### src/rtl/camera_scroll_controller_pkg.sv
// camera_scroll_controller_pkg: display geometry and scroll FSM encoding.
package camera_scroll_controller_pkg;
    localparam int WIDTH  = 96;
    localparam int HEIGHT = 64;
    localparam int PIXELS = WIDTH * HEIGHT;
    typedef enum logic [1:0] {IDLE, HOLD_L, HOLD_R} scroll_state_t;
endpackage

### src/rtl/camera_scroll_controller_scroll_step_fsm.sv
// scroll_step_fsm: switch-driven repeat stepping of the horizontal frame offset.
module scroll_step_fsm
    import camera_scroll_controller_pkg::*;
#(
    parameter int WORLD_W     = 192,
    parameter int STEP_FRAMES = 4,
    parameter int STEP_PX     = 1
) (
    input  logic       my_clock,
    input  logic       reset,
    input  logic       frame_tick,
    input  logic       switch_left,
    input  logic       switch_right,
    output logic [7:0] offset_x
);
    localparam logic [7:0] MAX_OFF = 8'(WORLD_W - WIDTH);
    localparam logic [3:0] RELOAD  = 4'(STEP_FRAMES - 1);
    scroll_state_t state, state_n, req_state;
    logic [3:0] cnt, cnt_n;
    logic [7:0] off_n, left_off, right_off;
    logic [8:0] sum_r;
    logic       step;
    assign req_state = (switch_left & ~switch_right) ? HOLD_L :
                       (switch_right & ~switch_left) ? HOLD_R : IDLE;
    assign sum_r     = {1'b0, offset_x} + 9'(STEP_PX);
    assign left_off  = offset_x > 8'(STEP_PX) ? offset_x - 8'(STEP_PX) : 8'd0;
    assign right_off = sum_r > {1'b0, MAX_OFF} ? MAX_OFF : sum_r[7:0];
    // A fresh or reversed request steps at once; a sustained one steps when the counter expires.
    always_comb begin
        state_n = state;
        cnt_n   = cnt;
        off_n   = offset_x;
        step    = 1'b0;
        if (frame_tick) begin
            state_n = req_state;
            step    = (req_state != IDLE) && (req_state != state || cnt == 4'd0);
            cnt_n   = req_state == IDLE ? 4'd0 : step ? RELOAD : cnt - 4'd1;
            off_n   = !step ? offset_x : req_state == HOLD_L ? left_off : right_off;
        end
    end
    always_ff @(posedge my_clock or posedge reset) begin
        if (reset) begin
            state    <= IDLE;
            cnt      <= 4'd0;
            offset_x <= 8'd0;
        end else begin
            state    <= state_n;
            cnt      <= cnt_n;
            offset_x <= off_n;
        end
    end
endmodule

### src/rtl/camera_scroll_controller.sv
// camera_scroll_controller: scrolls a 96x64 window across a wider world and maps raster
// indices to world coordinates through a 2-stage pipeline.
module camera_scroll_controller
    import camera_scroll_controller_pkg::*;
#(
    parameter int WORLD_W     = 192,
    parameter int STEP_FRAMES = 4,
    parameter int STEP_PX     = 1
) (
    input  logic        my_clock,
    input  logic        reset,
    input  logic        frame_tick,
    input  logic        switch_left,
    input  logic        switch_right,
    input  logic [12:0] pixel_index,
    output logic [7:0]  world_x,
    output logic [6:0]  world_y,
    output logic        coord_valid,
    output logic [7:0]  offset_x,
    output logic        at_left_edge,
    output logic        at_right_edge
);
    logic [6:0] x1, y1;
    logic       v1, in_range;
    scroll_step_fsm #(
        .WORLD_W(WORLD_W),
        .STEP_FRAMES(STEP_FRAMES),
        .STEP_PX(STEP_PX)
    ) u_fsm (
        .my_clock(my_clock),
        .reset(reset),
        .frame_tick(frame_tick),
        .switch_left(switch_left),
        .switch_right(switch_right),
        .offset_x(offset_x)
    );
    assign in_range      = pixel_index < 13'(PIXELS);
    assign at_left_edge  = offset_x == 8'd0;
    assign at_right_edge = offset_x == 8'(WORLD_W - WIDTH);
    always_ff @(posedge my_clock or posedge reset) begin
        if (reset) begin
            x1          <= 7'd0;
            y1          <= 7'd0;
            v1          <= 1'b0;
            world_x     <= 8'd0;
            world_y     <= 7'd0;
            coord_valid <= 1'b0;
        end else begin
            x1          <= in_range ? 7'(pixel_index % 13'(WIDTH)) : 7'd0;
            y1          <= in_range ? 7'(pixel_index / 13'(WIDTH)) : 7'd0;
            v1          <= in_range;
            world_x     <= v1 ? {1'b0, x1} + offset_x : 8'd0;
            world_y     <= v1 ? y1 : 7'd0;
            coord_valid <= v1;
        end
    end
endmodule

### config.mk
export PLATFORM = ihp-sg13g2
export DESIGN_NAME = camera_scroll_controller
export DESIGN_NICKNAME = d
export VERILOG_FILES = /design/src/rtl/camera_scroll_controller_pkg.sv /design/src/rtl/camera_scroll_controller_scroll_step_fsm.sv /design/src/rtl/camera_scroll_controller.sv
export SDC_FILE = /design/constraint.sdc
export NUM_CORES = 1
export LEC_CHECK = 0
export ABC_AREA = 1
export ABC_CLOCK_PERIOD_IN_PS = 3400
export BUFFER_PORTS_ARGS = -buffer_cell sg13g2_buf_2
export CORE_MARGIN = 20
export CORE_UTILIZATION = 60
export CTS_BUF_LIST = sg13g2_buf_4 sg13g2_buf_8
export DETAILED_ROUTE_END_ITERATION = 6
export GPL_TIMING_DRIVEN = 0
export PLACE_DENSITY = 0.95
export SLEW_MARGIN = 10
export SYNTH_ARGS = -nofsm -noshare
export SYNTH_HDL_FRONTEND = slang
export SYNTH_SLANG_ARGS = --single-unit
### constraint.sdc
create_clock -name my_clock -period 3.4 [get_ports my_clock]
set_input_delay 0 -clock my_clock [delete_from_list [all_inputs] [get_ports my_clock]]
set_output_delay 0 -clock my_clock [all_outputs]
set_load 0.005 [all_outputs]
==> reports/qor.csv, run 1 <==
stage;metric;value;unit
logic_synthesis;synth_area;0.00398;mm^2
cts;htree_levels;3;
sta;tightestPinTransition;0.275;ns
pwr;leakage;0.121;uW
sta;setup_violations;0;
pwr;power;1470;uW
die;rows;20;
cts;clockBufferDepth;2;
worst_setup_path;worstPathMaxFanout;7;
cts;post-cts-setup-buffers;0;
die;dieArea;0.0147;mm^2
cts;postCtsHoldBufs;14;
worst_setup_path;cp.arrival;1.71;ns
die;die_h;121;um
route;drc;0;
die;core_region_area;0.00613;mm^2
sta;worst_clock_skew;0.00335;ns
global_route;overflow;0;
placed_design;io_buffers;42;
logic_synthesis;avgSynthCellArea;14.8;um^2
worst_setup_path;crit_type;flop to flop;
cts;clock_sink_count;43;
pwr;peakVddDrop;3100;uV
route;first_pass_iters;4;
route;drt.antenna.violating_nets;0;
cts;cts_buffers;9;
logic_synthesis;syn-num-nets;286;
global_route;track_usage;7.22;%
die;tap_cells;0;
finish;layout_commonest_cell;nand2_1;
sta;slew_headroom;89.0;%
global_route;grt_max_degree;9;
logic_synthesis;synth_xor_area_share;3.29;%
route;wl_per_cell;20.8;um
sta;tns;0;ns
route;vias;1971;
logic_synthesis;synth_comb_area_leader;simple AND/OR/NAND/NOR gates;
run;drv_cap;0;
finish;drive_gt1_share;17.8;%
logic_synthesis;ys_seq_area_share;53.0;%
logic_synthesis;yosysWarnings;1;
die;die_w;121;um
outcome;status;finished, final reports clean;
logic_synthesis;synth-seq-cells;43;
logic_synthesis;postSynthCellCount;268;
sta;finalCriticalPeriod;1.61;ns
route;post_drt_via_cell_ratio;5.66;
finish;syn_to_final_growth;21.1;%
finish;fillCellCount;234;
global_route;grt_pass1_wl;11600;um
cts;clkLatencyLatePin;0.22;ns
die;initial_core_util;64.8;%
cts;clk_pin_slew;0.04;ns
cts;cts_tree;done;
min_path;hold_path.class;primary input to flop;
cts;cts-root-buf;buf_4;
global_route;busiest_layer;Metal2;
sta;fmax;622;MHz
global_route;grtUsagemetal2;20.6;%
worst_setup_path;cp-end-kind;flop;
logic_synthesis;yosys.cell_types.count;22;
route;first_iter_violations;156;
finish;multi_input_area;0.00163;mm^2
logic_synthesis;yosys.area_share.simple;24.4;%
global_route;antenna_found_initial;0;
sta;hold_viol;0;
finish;nets;363;
placed_design;post-dp-hpwl;5650;um
logic_synthesis;ys.flop_type;dfrbpq_1;
worst_setup_path;worst_setup_path_start_kind;flop;
worst_setup_path;slowest_stage;dfrbpq_1;
pwr;powerDensity;306;mW/mm^2
worst_setup_path;crit_top_cell;nand2_1;
worst_setup_path;required;3.50;ns
finish;antennaDiodeCount;0;
die;num_io_pins;44;
worst_setup_path;cpPeakStageDelay;0.27;ns
worst_setup_path;crit_chain;xnor2_1 -> nor2_1 -> a21oi_1 -> a21oi_1 -> nand2_1 -> o21ai_1 -> nand2_1 -> o21ai_1 -> nand2_1 -> nand2_1 -> nand2_1 -> nand3_1 -> nand2_1 -> nor2_1;
global_route;grt_pass1_vias;1899;
logic_synthesis;synth_compound_area_share;12.7;%
sta;period_share;47.3;%
cts;cts-resized-gates;0;
logic_synthesis;synthMuxAreaShare;0.456;%
sta;slew_violations;0;
sta;fanout_violations;0;
finish;register_area;0.00211;mm^2
sta;rsz0062_at_grt;false;
route;drt-total-wl;7230;um
finish;mostFrequentLayoutCells;nand2_1 (49), inv_1 (43), dfrbpq_1 (43);
global_route;gr-usage-metal4;0.0328;%
placed_design;gp_congestion;0.509;
global_route;grtUsagemetal3;9.67;%
==> final timing paths <==
kind,start,end,slack (ns),cells after the start
setup / recovery,u_fsm.offset_x[1]$_DFFE_PP0P_,world_x[7]$_DFF_PP0_,1.79,14
hold / removal,switch_left,u_fsm.state[1]$_DFFE_PP0P_,0.03,4
setup reg to reg,u_fsm.offset_x[1]$_DFFE_PP0P_,world_x[7]$_DFF_PP0_,1.79,14
hold reg to reg,y1[0]$_DFF_PP0_,world_y[0]$_DFF_PP0_,0.26,2
max in group asynchronous,reset,x1[0]$_DFF_PP0_,2.70,5
min in group asynchronous,reset,u_fsm.offset_x[6]$_DFFE_PP0P_,0.14,3
==> registers in the layout (all words and copies together) (netlist names) <==
register / flops
x1: 7
u_fsm.cnt: 4
v1: 1
world_y: 6
u_fsm.state: 2
u_fsm.offset_x: 8
y1: 6
world_x: 8
coord_valid: 1
==> worst max-delay path: cells and delay by family, from the launching register on <==
kind                      cells  cell delay [ns]
and+or+nand+nor               9             0.69
AOI/OAI and AO/OA             4             0.38
xor gates and xnor gates      1             0.14
DFF                           1             0.27
==> cell type report <==
cell class,count,share of cell area (%)
inverters,39,4.45
clock inverters,5,0.565
plain buffers,3,0.452
flip-flops and latches,43,43.7
multi-input cells,182,33.8
repair buffers,66,14.2
tie cells,1,0.151
clock buffers,9,2.71
==> stage by stage <==
stage	setup WS, ns	instances	instance area (um^2)	utilization (%)	hold slack [ns]
6_report	1.79	348	4820	78.5	0.0341
5_1_grt	1.61	348	4820	78.5	0.0288
4_1_cts	1.84	348	4820	78.5	0.0229
3_5_place_dp	1.87	320	4430	72.2	0.154
3_3_place_gp	1.97	310	4360	71.0	0.154
2_1_floorplan	2.12	268	3980	-	0.0751
==> cell families (layout without fill, tap and decap cells) <==
logic type / after synthesis / after routing
multiplexers: 1 / 1
other: 1 / 1
AO/OA/AOI/OAI: 54 / 54
buffers and inverters: 42 / 122
flip-flops: 43 / 43
AND/OR/NAND/NOR: 118 / 118
XOR/XNOR: 9 / 9
==> layer usage <==
metal   vias up  routed length (um)
Metal1     1052                   -
Metal2      856                4160
Metal5        -                   5
Metal3       61                2780
Metal4        2                 286
==> power breakdown <==
group	internal, uW	switching, uW
Clock	102	111
Combinational	168	211
Sequential	828	52.0
Total	1100	374
==> cells in the mapped netlist, types with 2 or more instances <==
cell	count	area share, %
buf_1	3	0.55
dfrbpq_1	43	53
a22oi_1	3	0.82
nand2_2	8	2.2
a21oi_1	26	5.9
nor4_1	2	0.55
a21o_1	3	0.96
nand3_1	16	3.7
nor2_2	2	0.55
nor2_1	24	4.4
xnor2_1	5	1.8
inv_1	38	5.2
o21ai_1	22	5.0
nand2_1	49	8.9
and3_1	2	0.64
xor2_1	4	1.5
nor2b_1	13	3.0
Note: power is estimated with default switching activity, not from simulation.
==> run 2, diff against run 1 <==
ABC_CLOCK_PERIOD_IN_PS = 1400   (was 3400)
CORE_UTILIZATION = 51   (was 60)
PLACE_DENSITY = 0.9   (was 0.95)
clock period = 1.4 ns   (was 3.4 ns; I/O delays follow)
==> run 2 against run 1 <==
Flip-flop and latch count is the same. Count of clock-buffer cells in the layout is the same. Clock skew grew 0.0016 ns. Utilization shrank 11 points. Global-route usage shrank 0.80 points. Die area grew 12%. Largest cell class unchanged. Largest power group unchanged. Highest routed layer is now Metal4.
==> reports/qor.csv, run 2 (synthesis gave the netlist of run 1 again) <==
stage;metric;value;unit;change
worst_setup_path;cpPeakStageDelay;0.21;ns;-0.06 ns
route;drt.antenna.violating_nets;0;;unchanged
min_path;hold_path_depth;4;;unchanged
min_path;hold_path.class;primary input to flop;;
route;first_pass_iters;4;;unchanged
route;drt-total-wl;7560;um;+4.6%
die;num_io_pins;44;;unchanged
worst_setup_path;slowest_stage;dfrbpq_2;;
route;first_iter_violations;115;;-26%
finish;antennaDiodeCount;0;;unchanged
placed_design;dpl_cell_area;0.00443;mm^2;unchanged
global_route;grt_pass1_wl;11500;um;-0.62%
finish;mostFrequentLayoutCells;nand2_1 (44), buf_2 (44), inv_1 (43);;
die;die_h;128;um;+5.7%
cts;cts_buffers;9;;unchanged
finish;nets;378;;+4.1%
worst_setup_path;cp-end-kind;flop;;
worst_setup_path;crit_type;flop to flop;;
sta;hold_viol;0;;unchanged
worst_setup_path;r2r_start;u_fsm.offset_x[1]$_DFFE_PP0P_;;
sta;finalCriticalPeriod;1.35;ns;-0.257 ns
finish;drive_gt1_share;20.9;%;+3.1 points
die;initial_core_util;54.4;%;-10 points
worst_setup_path;crit_top_cell;nand2_2;;
outcome;status;finished, final reports clean;;
route;vias;2073;;+5.2%
global_route;grt_pass1_vias;1896;;-0.16%
sta;period_share;96.5;%;+49 points
cts;clockBufferDepth;2;;unchanged
worst_setup_path;required;1.51;ns;-1.99 ns
min_path;min_from;switch_left;;
finish;syn_to_final_growth;24.8;%;
global_route;grtUsagemetal2;17.6;%;-3.0 points
die;rows;22;;+10%
global_route;grtUsagemetal3;9.13;%;-0.54 points
sta;setup_slack;0.0493;ns;-1.74 ns
worst_setup_path;cp.arrival;1.46;ns;-0.25 ns
finish;fillCellCount;332;;+42%
worst_setup_path;worstPathMaxFanout;4;;-3
sta;tightestPinTransition;0.242;ns;-0.0330 ns
cts;htree_levels;3;;unchanged
finish;reg_top3;u_fsm.offset_x x8, world_x x8, x1 x7;;
pwr;leakage;0.183;uW;+52%
placed_design;io_buffers;42;;unchanged
placed_design;post-dp-hpwl;5490;um;-2.8%
die;core_region_area;0.00730;mm^2;+19%
sta;fanout_violations;0;;unchanged
pwr;peakVddDrop;9970;uV;+220%
route;post_drt_via_cell_ratio;5.71;;+0.83%
sta;slew_violations;0;;unchanged
run;drv_cap;0;;unchanged
die;die_w;128;um;+5.7%
cts;cts-root-buf;buf_4;;
worst_setup_path;crit_chain;xnor2_1 -> nor2_2 -> a21oi_2 -> a21oi_2 -> nand2_2 -> o21ai_1 -> nand2_1 -> o21ai_1 -> nand2_2 -> nand2_2 -> nand2_2 -> nand3_1 -> nand2_1 -> nor2_1;;
sta;rsz0062_at_grt;true;;
cts;clkLatencyLatePin;0.23;ns;about the same
route;wl_per_cell;20.8;um;+0.23%
global_route;busiest_layer;Metal2;;
finish;stdcell_area;0.00496;mm^2;+3.1%
cts;cts_tree;done;;
sta;setup_violations;0;;unchanged
sta;worst_clock_skew;0.00499;ns;+0.00164 ns
min_path;holdPathEnd;u_fsm.state[1]$_DFFE_PP0P_;;
route;drc;0;;unchanged
sta;fmax;740;MHz;+19%
worst_setup_path;worst_setup_path_start_kind;flop;;
global_route;overflow;0;;unchanged
pwr;powerDensity;739;mW/mm^2;+140%
worst_setup_path;r2r-end;world_x[7]$_DFF_PP0_;;
die;dieArea;0.0165;mm^2;+12%
die;tap_cells;0;;unchanged
placed_design;gp_congestion;0.514;;+1.0%
global_route;grt_max_degree;9;;unchanged
global_route;track_usage;6.42;%;-0.80 points
cts;clock_sink_count;43;;unchanged
placed_design;place_ws;-0.141;ns;-2.01 ns
worst_setup_path;r2r_cells;14;;unchanged
cts;clk_pin_slew;0.05;ns;about the same
global_route;antenna_found_initial;0;;unchanged
sta;slew_headroom;90.3;%;+1.3 points
pwr;power;3670;uW;+150%
global_route;gr-usage-metal4;0;%;-0.033 points
worst_setup_path;rrSetupSlack;0.05;ns;-1.74 ns
run 2: per-stage QoR:
step           hold slack [ns]  utilization, %  TNS [ns]  std cells
6_report                0.0405            67.9         0        363
5_1_grt                 0.0348            67.9   -0.0997        363
4_1_cts                0.00395            66.3         0        352
3_5_place_dp             0.154            60.6    -0.199        320
3_3_place_gp             0.153            59.6   -0.0526        310
2_1_floorplan           0.0751               -         0        268
run 2: critical path, delay by kind of cell, from the launching register on:
family / cells / cell delay, ns
DFF: 1 / 0.21
AOI/OAI and AO/OA: 4 / 0.32
and+or+nand+nor: 9 / 0.58
xor gates and xnor gates: 1 / 0.12
run 2: how the worst max path moves through the flow:
stage	startpoint	to	slack, ns	cells past startpoint
5_1_grt	u_fsm.offset_x[1]$_DFFE_PP0P_	world_x[7]$_DFF_PP0_	-0.06	14
3_5_place_dp	u_fsm.offset_x[1]$_DFFE_PP0P_	world_x[7]$_DFF_PP0_	-0.14	14
4_1_cts	u_fsm.offset_x[1]$_DFFE_PP0P_	world_x[7]$_DFF_PP0_	0.003	14
6_report	u_fsm.offset_x[1]$_DFFE_PP0P_	world_x[7]$_DFF_PP0_	0.05	14
2_1_floorplan	u_fsm.offset_x[1]$_DFFE_PP0P_	world_x[7]$_DFF_PP0_	0.12	14
3_3_place_gp	u_fsm.offset_x[1]$_DFFE_PP0P_	world_x[7]$_DFF_PP0_	-0.05	14
run 2: area by class of cell:
type,instances,area [um^2],share of cell area [%]
Tie cell,1,7.26,0.146
Buffer,3,21.8,0.439
Clock inverter,5,27.2,0.548
Multi-Input combinational cell,182,1670,33.6
Sequential cell,43,2110,42.5
Clock buffer,9,131,2.63
Timing Repair Buffer,81,786,15.8
Inverter,39,214,4.31
run 2: report_power, final:
part           switching [uW]  internal, uW
clock                     277           247
combinational             550           464
sequential                116          2020
run 2: timing repair:
action,CTS,global route
setup buffers,6,10
pin swaps,3,8
endpoints found under the setup margin,2,9
hold buffers,12,1
endpoints found under the hold margin,13,1
resized for setup,4,9
run 2: routing by layer:
| layer | up-vias | wire [um] |
|---|---|---|
| Metal5 | - | 0 |
| Metal1 | 1081 | - |
| Metal3 | 73 | 3020 |
| Metal4 | 0 | 323 |
| Metal2 | 919 | 4210 |
==> run 3, diff against run 2 <==
CELL_PAD_IN_SITES_DETAIL_PLACEMENT = 0   (was default)
CELL_PAD_IN_SITES_GLOBAL_PLACEMENT = 2   (was default)
CORE_UTILIZATION = 33   (was 51)
PLACE_DENSITY = 0.91   (was 0.9)
==> run 3 against run 2 <==
Cell area fell by 0.18%. Sequential power hardly changed. Die area is 36% higher. Critical path type unchanged. Worst setup slack better by 0.018 ns.
==> reports/qor.csv, run 3 (synthesis gave the netlist of run 1 again) <==
stage;metric;value;unit;change
pwr;comb_power_share;27.2;%;-0.4 points
finish;nets;375;;-0.79%
worst_setup_path;required;1.51;ns;about the same
finish;reg_top3;u_fsm.offset_x x8, world_x x8, x1 x7;;
route;drt.antenna.violating_nets;0;;unchanged
cts;cts_buffers;9;;unchanged
route;vias;1934;;-6.7%
route;wl_per_cell;20.7;um;-0.77%
pwr;p_int;2720;uW;-0.14%
die;dieArea;0.0224;mm^2;+36%
route;route.metal3.wl;3480;um;+15%
finish;layout_commonest_cell;nand2_1;;
finish;drive_gt1_share;21.4;%;+0.45 points
finish;layout.cells.non_filler;360;;-0.83%
cts;clkLatencyLatePin;0.23;ns;about the same
die;rows;28;;+27%
sta;finalCriticalPeriod;1.33;ns;-0.0181 ns
sta;period_share;95.2;%;-1.3 points
worst_setup_path;worstPathMaxFanout;3;;-1
pwr;seqPwrFrac;58.4;%;+0.3 points
finish;stdcell_area;0.00495;mm^2;-0.18%
die;initial_core_util;34.3;%;-20 points
die;num_io_pins;44;;unchanged
placed_design;dp_cells;319;;-0.31%
sta;fanout_violations;0;;unchanged
sta;tightestPinTransition;0.246;ns;+0.00383 ns
global_route;grt_pass1_vias;1932;;+1.9%
worst_setup_path;cp-end-kind;flop;;
pwr;leakage;0.434;uW;+140%
global_route;antenna_found_initial;0;;unchanged
sta;slew_violations;0;;unchanged
finish;mostFrequentLayoutCells;nand2_1 (45), inv_1 (43), buf_2 (43);;
pwr;powerDensity;736;mW/mm^2;-0.41%
placed_design;dpl_cell_area;0.00442;mm^2;-0.16%
die;core_region_area;0.0116;mm^2;+59%
cts;cts-root-buf;buf_4;;
sta;rsz0062_at_grt;true;;
route;first_pass_iters;4;;unchanged
cts;htree_levels;3;;unchanged
route;drc;0;;unchanged
run;drv_cap;0;;unchanged
die;die_h;150;um;+17%
finish;multi_input_area;0.00167;mm^2;+0.22%
outcome;status;finished, final reports clean;;
placed_design;post-dp-hpwl;5540;um;+1.0%
finish;antennaDiodeCount;0;;unchanged
sta;hold_viol;0;;unchanged
cts;clock_sink_count;43;;unchanged
global_route;overflow;0;;unchanged
route;dr_wl_metal4;65;um;-80%
die;die_w;150;um;+17%
cts;clk_pin_slew;0.05;ns;about the same
sta;fmax;750;MHz;+1.4%
route;drt-total-wl;7440;um;-1.6%
pwr;power.switching;925;uW;-1.9%
cts;cts_tree;done;;
sta;setup_violations;0;;unchanged
finish;fillCellCount;747;;+130%
worst_setup_path;cp.arrival;1.44;ns;-0.02 ns
cts;clockBufferDepth;2;;unchanged
placed_design;io_buffers;42;;unchanged
pwr;clkPwrFrac;14.4;%;about the same
route;first_iter_violations;55;;-52%
worst_setup_path;worst_setup_path_start_kind;flop;;
pwr;swShare;25.4;%;-0.34 points
finish;syn_to_final_growth;24.6;%;
sta;worst_clock_skew;0.00697;ns;+0.00197 ns
route;wirelength_metal2;3890;um;-7.6%
global_route;grt_max_degree;9;;unchanged
sta;tns;0;ns;unchanged
finish;final_util;42.8;%;-25 points
finish;register_area;0.00211;mm^2;about the same
min_path;hold_path.class;primary input to flop;;
placed_design;gp_congestion;0.496;;-3.4%
pwr;peakVddDrop;7080;uV;-29%
die;tap_cells;0;;unchanged
sta;slew_headroom;90.2;%;-0.15 points
global_route;track_usage;4.61;%;-1.8 points
worst_setup_path;crit_type;flop to flop;;
route;post_drt_via_cell_ratio;5.37;;-5.9%
global_route;grt_pass1_wl;11400;um;-1.1%
[run 3: cell types whose count changed in the layout (fill, tap and decap cells not counted), sizes merged]
cell / previous run / this run
buf: 80 / 76
dlygate4sd3: 13 / 14
[run 3: path summary, 6_finish.rpt]
| path | startpoint | cells past startpoint | end | slack [ns] |
|---|---|---|---|---|
| min in group asynchronous | reset | 3 | world_y[0]$_DFF_PP0_ | 0.14 |
| max reg2reg | u_fsm.offset_x[1]$_DFFE_PP0P_ | 14 | world_x[7]$_DFF_PP0_ | 0.07 |
| max | u_fsm.offset_x[1]$_DFFE_PP0P_ | 14 | world_x[7]$_DFF_PP0_ | 0.07 |
| min reg2reg | y1[5]$_DFF_PP0_ | 2 | world_y[5]$_DFF_PP0_ | 0.25 |
| min | pixel_index[7] | 3 | y1[2]$_DFF_PP0_ | 0.02 |
| max in group asynchronous | reset | 4 | u_fsm.cnt[1]$_DFFE_PP0P_ | 0.90 |
[run 3: per-layer routing]
layer   up-vias  part of all wire (%)  global-route usage (%)
Metal5        -                     0                       0
Metal4        0                  0.87                       0
Metal3       15                    47                    8.11
Metal2      849                    52                    10.6
Metal1     1070                     -                       -
[run 3: final cells by class]
cell class | instances | area share [%]
Sequential cell | 43 | 42.6
Multi-Input combinational cell | 182 | 33.7
Timing Repair Buffer | 78 | 15.6
Inverter | 39 | 4.32
Clock buffer | 9 | 2.64
Clock inverter | 5 | 0.549
Buffer | 3 | 0.440
Tie cell | 1 | 0.147
[run 3: critical path: stages, from the launching register on]
cell	delay, ns
dfrbpq_2	0.20
xnor2_1	0.11
nor2_2	0.08
a21oi_2	0.05
a21oi_2	0.09
nand2_2	0.06
o21ai_1	0.07
nand2_1	0.09
o21ai_1	0.07
nand2_1	0.11
nand2_2	0.05
nand2_2	0.06
nand3_1	0.04
nand2_1	0.05
nor2_1	0.05
[run 3: power by group through the flow]
stage	combinational [uW]	sequential, uW	clock, uW
after floorplan	552	2130	0
after CTS	954	2130	548
after global routing	1120	2150	597
after global placement	851	2160	0
after detailed placement	871	2160	0
final	993	2130	524
[run 3: stage by stage]
step           worst slack, ns  power [uW]  hold WS (ns)
6_report                0.0674        3650        0.0187
4_1_cts                 0.0111        3630       0.00698
5_1_grt                -0.0466        3870        0.0231
3_3_place_gp            -0.105        3010         0.156
2_1_floorplan            0.124        2690        0.0751
3_5_place_dp            -0.131        3030         0.154
[run 3: timing repair]
action	in CTS	in global routing
endpoints found under the setup margin	2	9
hold endpoints to repair	14	1
gates resized for setup	4	10
setup buffers	6	7
pin swaps	2	5
hold buffers	13	1
